==> config.mk <==
export PLATFORM = ihp-sg13g2
export DESIGN_NAME = iterative_shifter
export DESIGN_NICKNAME = d
export VERILOG_FILES = /design/src/rtl/shifter_pkg.sv /design/src/rtl/shift_step.sv /design/src/rtl/iterative_shifter.sv
export SDC_FILE = /design/constraint.sdc
export NUM_CORES = 1
export LEC_CHECK = 0
export BUFFER_PORTS_ARGS = -buffer_cell sg13g2_buf_1
export CELL_PAD_IN_SITES_DETAIL_PLACEMENT = 1
export CELL_PAD_IN_SITES_GLOBAL_PLACEMENT = 2
export CORE_MARGIN = 20
export CORE_UTILIZATION = 39
export CTS_CLUSTER_DIAMETER = 200
export DETAILED_ROUTE_END_ITERATION = 8
export PLACE_DENSITY_LB_ADDON = 0.1
export REMOVE_ABC_BUFFERS = 1
export SYNTH_ARGS = -nofsm -noshare
export SYNTH_HDL_FRONTEND = slang
export SYNTH_SLANG_ARGS = --single-unit
==> constraint.sdc <==
create_clock -name clock -period 1.65 [get_ports clock]
set_clock_uncertainty 0.2 [all_clocks]
set_input_delay 0 -clock clock [delete_from_list [all_inputs] [get_ports clock]]
set_output_delay 0 -clock clock [all_outputs]
set_load 0.05 [all_outputs]
==> src/rtl/shifter_pkg.sv <==
// Shared constants and encodings for the iterative shift unit.
package shifter_pkg;

    localparam int WIDTH   = 32;
    localparam int SHAMT_W = 5;

    typedef enum logic [1:0] {
        OP_SLL = 2'b00,
        OP_SRL = 2'b01,
        OP_SRA = 2'b10,
        OP_ROR = 2'b11
    } op_e;

    typedef enum logic [1:0] {
        S_IDLE  = 2'b00,
        S_SHIFT = 2'b01,
        S_DONE  = 2'b10
    } state_e;

endpackage

==> src/rtl/shift_step.sv <==
// Combinational single step of a shift/rotate: moves value by 1 or 2 bit positions.
module shift_step #(
    parameter int WIDTH = shifter_pkg::WIDTH
) (
    input  logic [WIDTH-1:0] value,
    input  logic [1:0]       op,
    input  logic             two,
    output logic [WIDTH-1:0] stepped
);
    import shifter_pkg::*;

    logic fill;

    // Bit entering at the top for non-rotating right shifts: sign for SRA, zero for SRL.
    assign fill = (op == OP_SRA) & value[WIDTH-1];

    genvar gi;
    generate
        for (gi = 0; gi < WIDTH; gi++) begin : g_bit
            logic l1, l2, r1, r2;

            if (gi >= 1) begin : g_l1
                assign l1 = value[gi-1];
            end else begin : g_l1_zero
                assign l1 = 1'b0;
            end

            if (gi >= 2) begin : g_l2
                assign l2 = value[gi-2];
            end else begin : g_l2_zero
                assign l2 = 1'b0;
            end

            if (gi + 1 < WIDTH) begin : g_r1
                assign r1 = value[gi+1];
            end else begin : g_r1_top
                assign r1 = (op == OP_ROR) ? value[gi+1-WIDTH] : fill;
            end

            if (gi + 2 < WIDTH) begin : g_r2
                assign r2 = value[gi+2];
            end else begin : g_r2_top
                assign r2 = (op == OP_ROR) ? value[gi+2-WIDTH] : fill;
            end

            assign stepped[gi] = (op == OP_SLL) ? (two ? l2 : l1) : (two ? r2 : r1);
        end
    endgenerate

endmodule

==> src/rtl/iterative_shifter.sv <==
// Multi-cycle shift/rotate unit: up to two bit positions per cycle, valid/ready on both sides.
module iterative_shifter #(
    parameter int WIDTH   = shifter_pkg::WIDTH,
    parameter int SHAMT_W = shifter_pkg::SHAMT_W
) (
    input  logic               clock,
    input  logic               reset,
    input  logic               in_valid,
    output logic               in_ready,
    input  logic [WIDTH-1:0]   operand,
    input  logic [SHAMT_W-1:0] shamt,
    input  logic [1:0]         op,
    output logic               out_valid,
    input  logic               out_ready,
    output logic [WIDTH-1:0]   result,
    output logic               busy
);
    import shifter_pkg::*;

    state_e             state_reg, state_next;
    logic [WIDTH-1:0]   result_reg, result_next;
    logic [SHAMT_W-1:0] remaining_reg, remaining_next;
    logic [1:0]         op_reg, op_next;
    logic [WIDTH-1:0]   stepped;
    logic               two;

    assign two = (remaining_reg > SHAMT_W'(1));

    shift_step #(.WIDTH(WIDTH)) u_step (
        .value   (result_reg),
        .op      (op_reg),
        .two     (two),
        .stepped (stepped)
    );

    always_ff @(posedge clock) begin
        if (!reset) begin
            state_reg     <= S_IDLE;
            result_reg    <= '0;
            remaining_reg <= '0;
            op_reg        <= OP_SLL;
        end else begin
            state_reg     <= state_next;
            result_reg    <= result_next;
            remaining_reg <= remaining_next;
            op_reg        <= op_next;
        end
    end

    always_comb begin
        state_next     = state_reg;
        result_next    = result_reg;
        remaining_next = remaining_reg;
        op_next        = op_reg;
        case (state_reg)
            S_IDLE: begin
                if (in_valid) begin
                    result_next    = operand;
                    remaining_next = shamt;
                    op_next        = op;
                    state_next     = (shamt == '0) ? S_DONE : S_SHIFT;
                end
            end
            S_SHIFT: begin
                // A zero count here cannot arise from IDLE, but must not trap the FSM.
                if (remaining_reg == '0) begin
                    state_next = S_DONE;
                end else begin
                    result_next    = stepped;
                    remaining_next = remaining_reg - (two ? SHAMT_W'(2) : SHAMT_W'(1));
                    if (remaining_next == '0)
                        state_next = S_DONE;
                end
            end
            S_DONE: begin
                if (out_ready)
                    state_next = S_IDLE;
            end
            default: state_next = S_IDLE;
        endcase
    end

    assign in_ready  = (state_reg == S_IDLE);
    assign out_valid = (state_reg == S_DONE);
    assign busy      = (state_reg != S_IDLE);
    assign result    = result_reg;

endmodule

After elaboration in Yosys (flattened, before gate mapping)
Cells that the tools add are included.

Register bits after elaboration: 41. Input port bits: 43. Output and inout bits: 35.

Add/sub/neg operators: 1. Order comparisons: 1. Equality and inequality tests: 8. Muxes and demuxes: 110. Bitwise logic cells: 1. Reductions and logical operators: 10.

Operators by type and width (number): 1-bit two-way mux (97); 32-bit two-way mux (2); 32-bit one-hot mux with 2 select lines (1); 5-bit zero test (3); 2-bit two-way mux (6); 5-bit two-way mux (2); 5-bit one-hot mux with 2 select lines (1); 2-bit equality test, second input constant (3); 2-bit one-hot mux with 3 select lines (1); 3-bit AND reduction (2); 5-bit by 1-bit > comparator with 1-bit output, second input constant (1); 5-bit by 2-bit subtractor with 5-bit output (1); 2-bit zero test (2); 2-bit != test, second input constant (2); 2-bit nonzero test (2); 3-bit != test, second input constant (1); 2-bit by 1-bit equality test with 1-bit output, second input constant (1); 2-bit by 1-bit != test with 1-bit output, second input constant (1); 2-bit AND reduction (1); 1-bit AND (1).

Longest topological paths before layout
Gate-level depths: netlist of the first run.

Word-level depth: 7. Gate-level depth with buffers: 9. Depth with buffers taken out: 5.

Hierarchy
A second synthesis of the first run with hierarchy kept.

Cell total of the unflattened synthesis: 319. Area, all modules: 5884.0 µm².

By module, submodules not included: iterative_shifter (instances 1, cells an instance 264, area each 4485.1 µm², sequential area each 2008.5 µm²); shift_step (instances 1, cells an instance 55, area each 1398.9 µm², sequential area each 0.0 µm²).

Least setup slack after synthesis of the first run
No wires, ideal clock.

Path kind: reg2reg. From: register remaining_reg[1]. To: register result_reg[17], in the netlist result[17]. Library setup time: 128 ps. Data arrival time: 1071 ps. Required time: 1322 ps. Setup slack: 251 ps. Stages on the path, launching flop included: 9. Cell sequence: dfrbpq_1 -> buf_8 -> nor4_2 -> buf_8 -> buf_16 -> mux4_1 -> mux2_2 -> a21oi_2 -> nor2_2.

Cells in the longest elaborated chain, start to end: 5. Elaborated cells between the ends (all ways): 9.

Ends and longest elaborated chain: start, declared (line iterative_shifter.sv:22) `logic [SHAMT_W-1:0] remaining_reg, remaining_next;`; start signal, assigned (line iterative_shifter.sv:45) `remaining_reg <= remaining_next;`; 5-bit by 1-bit > comparator with 1-bit output (line iterative_shifter.sv:27) `assign two = (remaining_reg > SHAMT_W'(1));`; 1-bit two-way mux (2 in series) (line shift_step.sv:46) `assign stepped[gi] = (op == OP_SLL) ? (two ? l2 : l1) : (two ? r2 : r1);`; 32-bit two-way mux (line iterative_shifter.sv:66) `if (remaining_reg == '0) begin`; 32-bit one-hot mux with 2 select lines (line iterative_shifter.sv:55) `case (state_reg)`; end signal, assigned (line iterative_shifter.sv:44) `result_reg <= result_next;`; end, declared (line iterative_shifter.sv:21) `logic [WIDTH-1:0] result_reg, result_next;`.

Several ways; a longest one is shown, not always the timed one. The select of a mux whose other input is x is not followed. A chain may end at the register's enable or synchronous reset.

Final worst setup path of the first run
From: register remaining_reg[2]. To: register result_reg[17], in the netlist result[17].

The elaborated chain is that of the path after synthesis.

==> out/results.txt, run 1 <==
Max Buffers Root-to-Sink -> 2
DRC Markers -> 0
largest family of logic cells by synthesized area -> multiplexers
routability cong. -> 0.510
largest net degree at the start of global routing -> 9
CTS sink cnt -> 41
worst skew pair latency -> 240 ps
Max IR drop VDD -> 2710 uV
crit path cell chain -> nor4_2 -> buf_1 -> a221oi_1 -> buf_2 -> buf_8 -> buf_2 -> buf_8 -> nor2b_1 -> a21oi_2 -> nor2_2
final instance area -> 0.00765 sq mm
Hold Vio Cnt, Final -> 0
Syn Inst Count -> 309
die width -> 164 um
total track usage -> 6.92%
Synth Flop Type -> dfrbpq_1
Synth area leaders -> dfrbpq_1, mux4_1, mux2_2
Post-synth top cells -> dfrbpq_1, nor2b_1, mux4_1
CP bufs+invs -> 5
DRT Pass-1 Iters -> 4
fin crit share -> 97.5%
Crit Path Class -> reg -> reg
core area -> 0.0149 sq mm
max reg flops -> 32
syn_area_per_cell -> 19.3 sq um
XOR/XNOR share of the synthesized area -> 0%
Final ANT Viol Nets -> 0
drt wl/cell -> 26.7 um
mux cell area share after synthesis -> 27.3%
CTS tree -> done
multi-input logic area -> 0.00339 sq mm
Pwr Density -> 444 mW/mm^2
post-synthesis simple-gate area fraction -> 16.2%
GR Overflow Total -> 0
max-fanout violation count -> 0
die area -> 0.0268 sq mm
Tapcells -> 0
Layout area overhead -> 28.2%
Arrival @ worst endpoint -> 1530 ps
Setup Total Neg Slack -> 0 ps
worst hold path type -> in -> reg
root buf cell -> buf_4
Vert. Die Dim -> 164 um
Clock H-tree levels -> 3
Storage cell area -> 0.00201 sq mm
placed insts -> 439
mapped cell area -> 0.00597 sq mm
nets -> 542
IO Pins -> 78
share of cells above drive strength 1 -> 18.8%
top-count cell post-synth -> dfrbpq_1
Compound-Gate Fraction of Synth Area -> 13.3%
leading area contributor after synthesis -> dfrbpq_1
antenna violations before repair -> 0
CP required -> 1570 ps
TritonCTS Buffers -> 9
Slew @ Worst Pin -> 247 ps
f_max -> 622 MHz
DP Area -> 0.00670 sq mm
Crit. End Element -> flip-flop
DR iter-0 viols -> 183
cell leakage power -> 0.458 uW
first-pass GRT wire length -> 20,900 um
flops & latches, synth -> 41
Tmin final -> 1610 ps
startpoint types -> flip-flop
Max Cap Viol -> 0
count of final setup violators -> 0
post-route insts no fill -> 504
Antenna Cells -> 0
wirelength, routed -> 13,500 um
Seq/Total Area, Yosys -> 33.7%
Vias -> 2,814
Largest stage delay, worst path -> 230 ps
CP top delay family -> buffers and inverters
std cell rows -> 32
Clk pin slew, worst setup/hold paths -> 50 ps
unique cell type count in the Yosys netlist -> 32
Slew HR -> 90.1%
top cell type's share of synthesized area -> 33.7%
FILL cells -> 1,019
via-per-instance ratio -> 5.58
Starting Density -> 40.0%
Power, Total -> 3390 uW
Crit-path slowest cell -> dfrbpq_1
status -> complete, no violations
DP HPWL -> 10,300 um
Ys Warns -> 1
port bufs -> 77
Max FO, Critical Path -> 8
Final Max Tran Viols -> 0
vias in the first global route -> 3,067
## tightest hold or removal path, delay by kind of cell
kind,cells,cell delay (ps)
buffers and inverters,2,430
AO/OA/AOI/OAI,2,120
## where the power goes
| part | internal, uW | total (uW) | switching (uW) |
|---|---|---|---|
| logic | 715 | 1330 | 612 |
| clock network | 214 | 478 | 264 |
| registers | 1480 | 1590 | 104 |
| total | 2410 | 3390 | 980 |
## area by class of cell
class	count	area share (%)
Sequential cell	41	26.3
Clock inverter	7	0.498
Tie cell	41	3.89
Multi-Input combinational cell	230	44.3
Timing Repair Buffer	168	22.8
Clock buffer	9	1.71
Inverter	8	0.569
## kinds of logic (layout without fill, tap and decap cells)
| family | count (synthesis) | count (layout) |
|---|---|---|
| muxes | 57 | 57 |
| other | 1 | 41 |
| DFF | 41 | 41 |
| AOI/OAI and AO/OA | 70 | 70 |
| buffers and inverters | 37 | 192 |
| and+or+nand+nor | 103 | 103 |
## layout by cell type, fill, tap and decap left out
cell	n
or4_1	1
or2_1	5
buf_8	4
buf_2	13
a21oi_1	19
mux4_1	28
a22oi_1	6
nand3_1	7
nand4_1	1
o21ai_1	17
tiehi	41
nor2_2	23
and3_1	1
nand2b_1	6
dlygate4sd3_1	46
nand2_1	7
and2_1	2
mux2_2	20
nand3b_1	1
nor3_1	3
buf_4	11
nor2b_1	29
nor4_1	1
a221oi_1	3
a21o_1	2
nor4_2	1
nor2_1	15
buf_1	103
a21oi_2	23
inv_1	15
dfrbpq_1	41
mux2_1	9
## metrics by stage
stage               setup slack [ps]  hold slack, ps  util (%)
finish                          42.0             142      51.3
global route                   -42.7             145      51.3
CTS                             6.31             137      51.1
detailed placement              23.0           -19.3      44.9
global placement                38.9           -19.1      44.9
floorplan                      -3220            -113         -
## per-layer routing
layer | GRT usage (%) | vias to the layer above | wire, um
Metal1 | - | 1519 | -
Metal2 | 17.8 | 1260 | 7320
Metal3 | 10.7 | 33 | 5980
Metal4 | 0 | 2 | 165
Metal5 | 0 | - | 7
## repair_timing
action | in CTS | in global routing
setup buffers | 0 | 3
gates resized for setup | 0 | 0
endpoints found under the setup margin | 0 | 26
hold endpoints to repair | 41 | 0
hold buffers | 46 | 0
## path summary, 6_finish.rpt
path,cells after the start,slack [ps],end,start
worst max-delay path,10,40,result[17],remaining_reg[2]
worst min-delay path,4,140,result[31],operand[31]
worst max register to register,10,40,result[17],remaining_reg[2]
worst min register to register,2,150,result[31],result[31]
No activity file was read; power rests on OpenSTA's default activity.
==> run 2: changes to the inputs <==
MAX_ROUTING_LAYER = Metal4   (was not set)
PLACE_DENSITY = 0.81   (was not set)
PLACE_DENSITY_LB_ADDON = not set   (was 0.1)
==> run 2 against run 1 <==
First-iteration DRC count shrank 42%; final cell count shrank 0.40%; combinational power is essentially flat; cell area shrank 0.33%; critical path depth shrank 3; core utilization shrank 0.17 points; power shrank 0.80%; clock power shrank 2%; sequential share of layout area grew 0.088 points; fmax grew 2.3%; count of clock-buffer cells in the layout is the same.
==> out/results.txt, run 2 (synthesized netlist as in run 1, its figures left out) <==
Vias -> 2,819
Max Buffers Root-to-Sink -> 2
root buf cell -> buf_4
R2R setup slack -> 80 ps
Clk pin slew, worst setup/hold paths -> 50 ps
std cell rows -> 32
Slew @ Worst Pin -> 283 ps
max-fanout violation count -> 0
Starting Density -> 40.0%
Max Cap Viol -> 0
count of final setup violators -> 0
CTS sink cnt -> 41
Pwr Density -> 442 mW/mm^2
GR Overflow Total -> 0
IO Pins -> 78
total track usage -> 9.69%
R2R Path End -> result[3]
Final ANT Viol Nets -> 0
DP HPWL -> 10,200 um
TritonCTS Buffers -> 9
status -> complete, no violations
routability cong. -> 0.634
WHS -> 146 ps
port bufs -> 77
Slew HR -> 88.7%
switching power share of the total -> 28.7%
worst hold start -> result[31]
die area -> 0.0268 sq mm
Arrival @ worst endpoint -> 1480 ps
vias in the first global route -> 3,197
core area -> 0.0149 sq mm
Final Max Tran Viols -> 0
worst hold path type -> reg -> reg
largest net degree at the start of global routing -> 9
CTS tree -> done
DR iter-0 viols -> 107
Layout area overhead -> 27.8%
share of cells above drive strength 1 -> 18.9%
fin crit share -> 95.3%
clock network fraction of total power -> 13.9%
FILL cells -> 1,003
hold path cells -> 2
RSZ-0062 raised after global routing -> no
worst skew pair latency -> 230 ps
f_max -> 636 MHz
P_sw -> 967 uW
Hold EP -> result[31]
Tapcells -> 0
Antenna Cells -> 0
Crit. End Element -> flip-flop
Largest stage delay, worst path -> 280 ps
antenna violations before repair -> 0
WL Metal4 -> 128 um
commonest non-fill, non-tap cells in the layout -> buf_1, dlygate4sd3_1, dfrbpq_1, tiehi, nor2b_1
Crit Path Class -> reg -> reg
startpoint types -> flip-flop
Tmin final -> 1570 ps
commonest non-fill, non-tap cell in the layout -> buf_1
Max FO, Critical Path -> 8
via-per-instance ratio -> 5.62
Crit-path slowest cell -> mux4_1
R2R cell count -> 7
Clock H-tree levels -> 3
combinational cell fraction of total power -> 38.9%
Max IR drop VDD -> 7780 uV
die width -> 164 um
Hold Vio Cnt, Final -> 0
Layout Utilization -> 51.1%
drt wl/cell -> 26.8 um
nets -> 540
cell leakage power -> 0.460 uW
DRT Pass-1 Iters -> 4
Pint -> 2400 uW
Metal2 Wirelength -> 7450 um
sequential power share -> 47.2%
max reg flops -> 32
wirelength, routed -> 13,500 um
Vert. Die Dim -> 164 um
RR Startpoint -> remaining_reg[4]
CP required -> 1560 ps
DR WL Metal3 -> 5880 um
crit path cell chain -> nor4_2 -> buf_8 -> buf_1 -> mux4_1 -> o21ai_1 -> mux2_1 -> nor2_2
first-pass GRT wire length -> 21,200 um
DRC Markers -> 0
run 2: worst max path at each step:
stage	start	to	slack, ps	depth (start not counted)
4_1_cts	remaining_reg[4]	result[14]	20	8
5_1_grt	remaining_reg[4]	result[3]	2	7
2_1_floorplan	remaining_reg[1]	remaining_reg[1]	-3220	4
6_report	remaining_reg[4]	result[3]	80	7
3_3_place_gp	remaining_reg[4]	result[14]	90	8
3_5_place_dp	remaining_reg[4]	result[14]	50	8
run 2: final cells by class:
| type | instances | area, sq um | share of cell area [%] |
|---|---|---|---|
| clock buffers | 9 | 131 | 1.71 |
| clock inverters | 7 | 38.1 | 0.500 |
| inverters | 8 | 43.5 | 0.571 |
| multi-input cells | 230 | 3390 | 44.5 |
| flip-flops and latches | 41 | 2010 | 26.4 |
| tie cells | 41 | 298 | 3.90 |
| repair buffers | 166 | 1710 | 22.5 |
run 2: critical path: cells and delay by family (launching register included):
family,cells,cell delay [ps]
buf+inv,2,310
flops,1,230
compound gates,1,90
simple gates,2,220
mux,2,400
run 2: metal layers:
metal / vias up / track usage (%) / share of wire [%]
Metal5: - / - / 0
Metal4: 0 / 0.0344 / 0.95
Metal3: 27 / 10.9 / 44
Metal2: 1267 / 17.8 / 55
Metal1: 1525 / - / -
run 2: power groups by stage:
stage	logic, uW	registers (uW)	clock network (uW)
after floorplan	922	1720	0
after global placement	1220	1610	0
after detailed placement	1230	1610	0
after CTS	1310	1590	489
after global routing	1400	1610	524
final	1310	1590	468
run 2: per-stage QoR:
| stage | total power, uW | area [sq um] | std cells | setup TNS (ps) | worst slack (ps) |
|---|---|---|---|---|---|
| 2_1_floorplan | 2640 | 5740 | 320 | -110850 | -3220 |
| 3_3_place_gp | 2820 | 6680 | 439 | 0 | 94.8 |
| 3_5_place_dp | 2840 | 6680 | 439 | 0 | 54.9 |
| 4_1_cts | 3390 | 7610 | 502 | 0 | 16.4 |
| 5_1_grt | 3530 | 7620 | 502 | 0 | 2.29 |
| 6_report | 3370 | 7620 | 502 | 0 | 78.3 |
run 2: repair_timing:
item,in CTS,in global routing
hold buffers,47,0
resized for setup,0,5
endpoints found under the hold margin,41,0
setup buffers,0,0
endpoints found under the setup margin,0,10
==> run 3: changes to the inputs <==
clock period = 1.7 ns   (was 1.65 ns; I/O delays follow)
==> run 3 against run 2 <==
Final cell count up 0.20%; wire length rose by 2.1%; sequential cell count is the same; clock power about the same; sequential share of layout area hardly changed; setup slack better by 40 ps; die area unchanged; hold slack gained 9.0 ps; core utilization decreased by 0.073 points; global-route usage grew 0.15 points; count of clock-buffer cells in the layout unchanged; largest power group unchanged.
==> out/results.txt, run 3 (synthesized netlist as in run 1, its figures left out) <==
Pint -> 2330 uW
DRC Markers -> 0
commonest non-fill, non-tap cell in the layout -> buf_1
DRT Pass-1 Iters -> 4
CP required -> 1610 ps
Largest stage delay, worst path -> 340 ps
CTS tree -> done
status -> complete, no violations
post-CTS setup buffer count -> 0
final setup margin -> 118 ps
vias in the first global route -> 3,170
switching power share of the total -> 29.1%
CP top delay family -> buffers and inverters
commonest non-fill, non-tap cells in the layout -> buf_1, dlygate4sd3_1, dfrbpq_1, tiehi, nor2b_1
Antenna Cells -> 0
nets -> 541
std cell rows -> 32
die width -> 164 um
clock network fraction of total power -> 14.3%
CP bufs+invs -> 5
root buf cell -> buf_4
antenna violations before repair -> 0
drt wl/cell -> 27.3 um
fin crit share -> 93.1%
wirelength, routed -> 13,700 um
Slew @ Worst Pin -> 272 ps
Tapcells -> 0
port bufs -> 77
Layout area overhead -> 27.6%
crit path cell chain -> dlygate4sd3_1 -> buf_1 -> inv_1 -> a221oi_1 -> buf_1 -> buf_1 -> nor2b_1 -> a21oi_2 -> nor2_2
Max FO, Critical Path -> 8
Layout Utilization -> 51.0%
routability cong. -> 0.626
Starting Density -> 40.0%
Hold Vio Cnt, Final -> 0
core area -> 0.0149 sq mm
DP HPWL -> 10,500 um
Arrival @ worst endpoint -> 1490 ps
worst skew pair latency -> 230 ps
startpoint types -> input port
Crit-path slowest cell -> dlygate4sd3_1
GR Overflow Total -> 0
Crit Path Class -> in -> reg
largest net degree at the start of global routing -> 9
Vias -> 2,851
placed insts -> 441
total track usage -> 9.84%
Clock H-tree levels -> 3
Max Buffers Root-to-Sink -> 2
post-placement setup slack -> 109 ps
share of cells above drive strength 1 -> 17.9%
count of final setup violators -> 0
sequential power share -> 47.0%
DR iter-0 viols -> 150
Vert. Die Dim -> 164 um
Max Cap Viol -> 0
TritonCTS Buffers -> 9
via-per-instance ratio -> 5.67
Clk pin slew, worst setup/hold paths -> 50 ps
P_sw -> 954 uW
Slew HR -> 89.1%
Pwr Density -> 431 mW/mm^2
post-route insts no fill -> 503
CTS sink cnt -> 41
IO Pins -> 78
worst hold path type -> reg -> reg
Power, Total -> 3280 uW
CP dominant cell by count -> buf_1
max-fanout violation count -> 0
RSZ-0062 raised after global routing -> no
Max IR drop VDD -> 7060 uV
first-pass GRT wire length -> 21,700 um
max reg flops -> 32
Final Max Tran Viols -> 0
combinational cell fraction of total power -> 38.8%
Final ANT Viol Nets -> 0
Crit. End Element -> flip-flop
die area -> 0.0268 sq mm
cell leakage power -> 0.458 uW
f_max -> 632 MHz
Tmin final -> 1580 ps
-- run 3: changes by cell type in the layout (fill, tap and decap cells not counted), sizes merged --
cell and change:
buf +2, dlygate4sd3 -1
-- run 3: cell type report --
class	count	area, sq um
clock inverters	7	38.1
multi-input cells	230	3390
flip-flops and latches	41	2010
clock buffers	9	131
tie cells	41	298
inverters	8	43.5
repair buffers	167	1700
fillers	1013	7310
-- run 3: timing repair --
item / 4_1_cts / 5_1_grt
endpoints found under the hold margin: 41 / 0
endpoints found under the setup margin: 0 / 8
hold buffers: 46 / 0
resized for setup: 0 / 1
-- run 3: worst reg2reg max path, stage by stage (launching register included) --
cell	delay, ps
dfrbpq_1	230
nor4_2	230
buf_4	200
buf_8	120
mux4_1	230
mux2_2	140
a21oi_2	80
nor2_2	40
-- run 3: stage by stage --
step / instance area [sq um] / hold WS, ps / TNS [ps]
finish: 7610 / 155 / 0
global route: 7610 / 146 / 0
CTS: 7610 / 156 / 0
detailed placement: 6690 / -19.4 / 0
global placement: 6690 / -17.5 / 0
floorplan: 5740 / -113 / -109050
-- run 3: final timing paths --
path / startpoint / endpoint / slack [ps] / cells past startpoint
setup / recovery: in_valid / result[28] / 120 / 9
hold / removal: result[31] / result[31] / 160 / 2
setup reg to reg: remaining_reg[4] / result[13] / 130 / 7
hold reg to reg: result[31] / result[31] / 160 / 2
-- run 3: routing by layer --
metal | up-vias | routed length, um | part of all wire (%) | track usage (%)
Metal4 | 0 | 236 | 1.7 | 0.327
Metal1 | 1523 | - | - | -
Metal5 | - | 0 | 0 | -
Metal3 | 43 | 5790 | 42 | 10.4
Metal2 | 1285 | 7710 | 56 | 18.7
-- run 3: power groups by stage --
stage          Clock, uW  Sequential (uW)  Combinational [uW]
6_report             469             1540                1270
3_5_place_dp           0             1560                1210
5_1_grt              524             1560                1360
4_1_cts              481             1540                1280
2_1_floorplan          0             1670                 895
3_3_place_gp           0             1560                1180
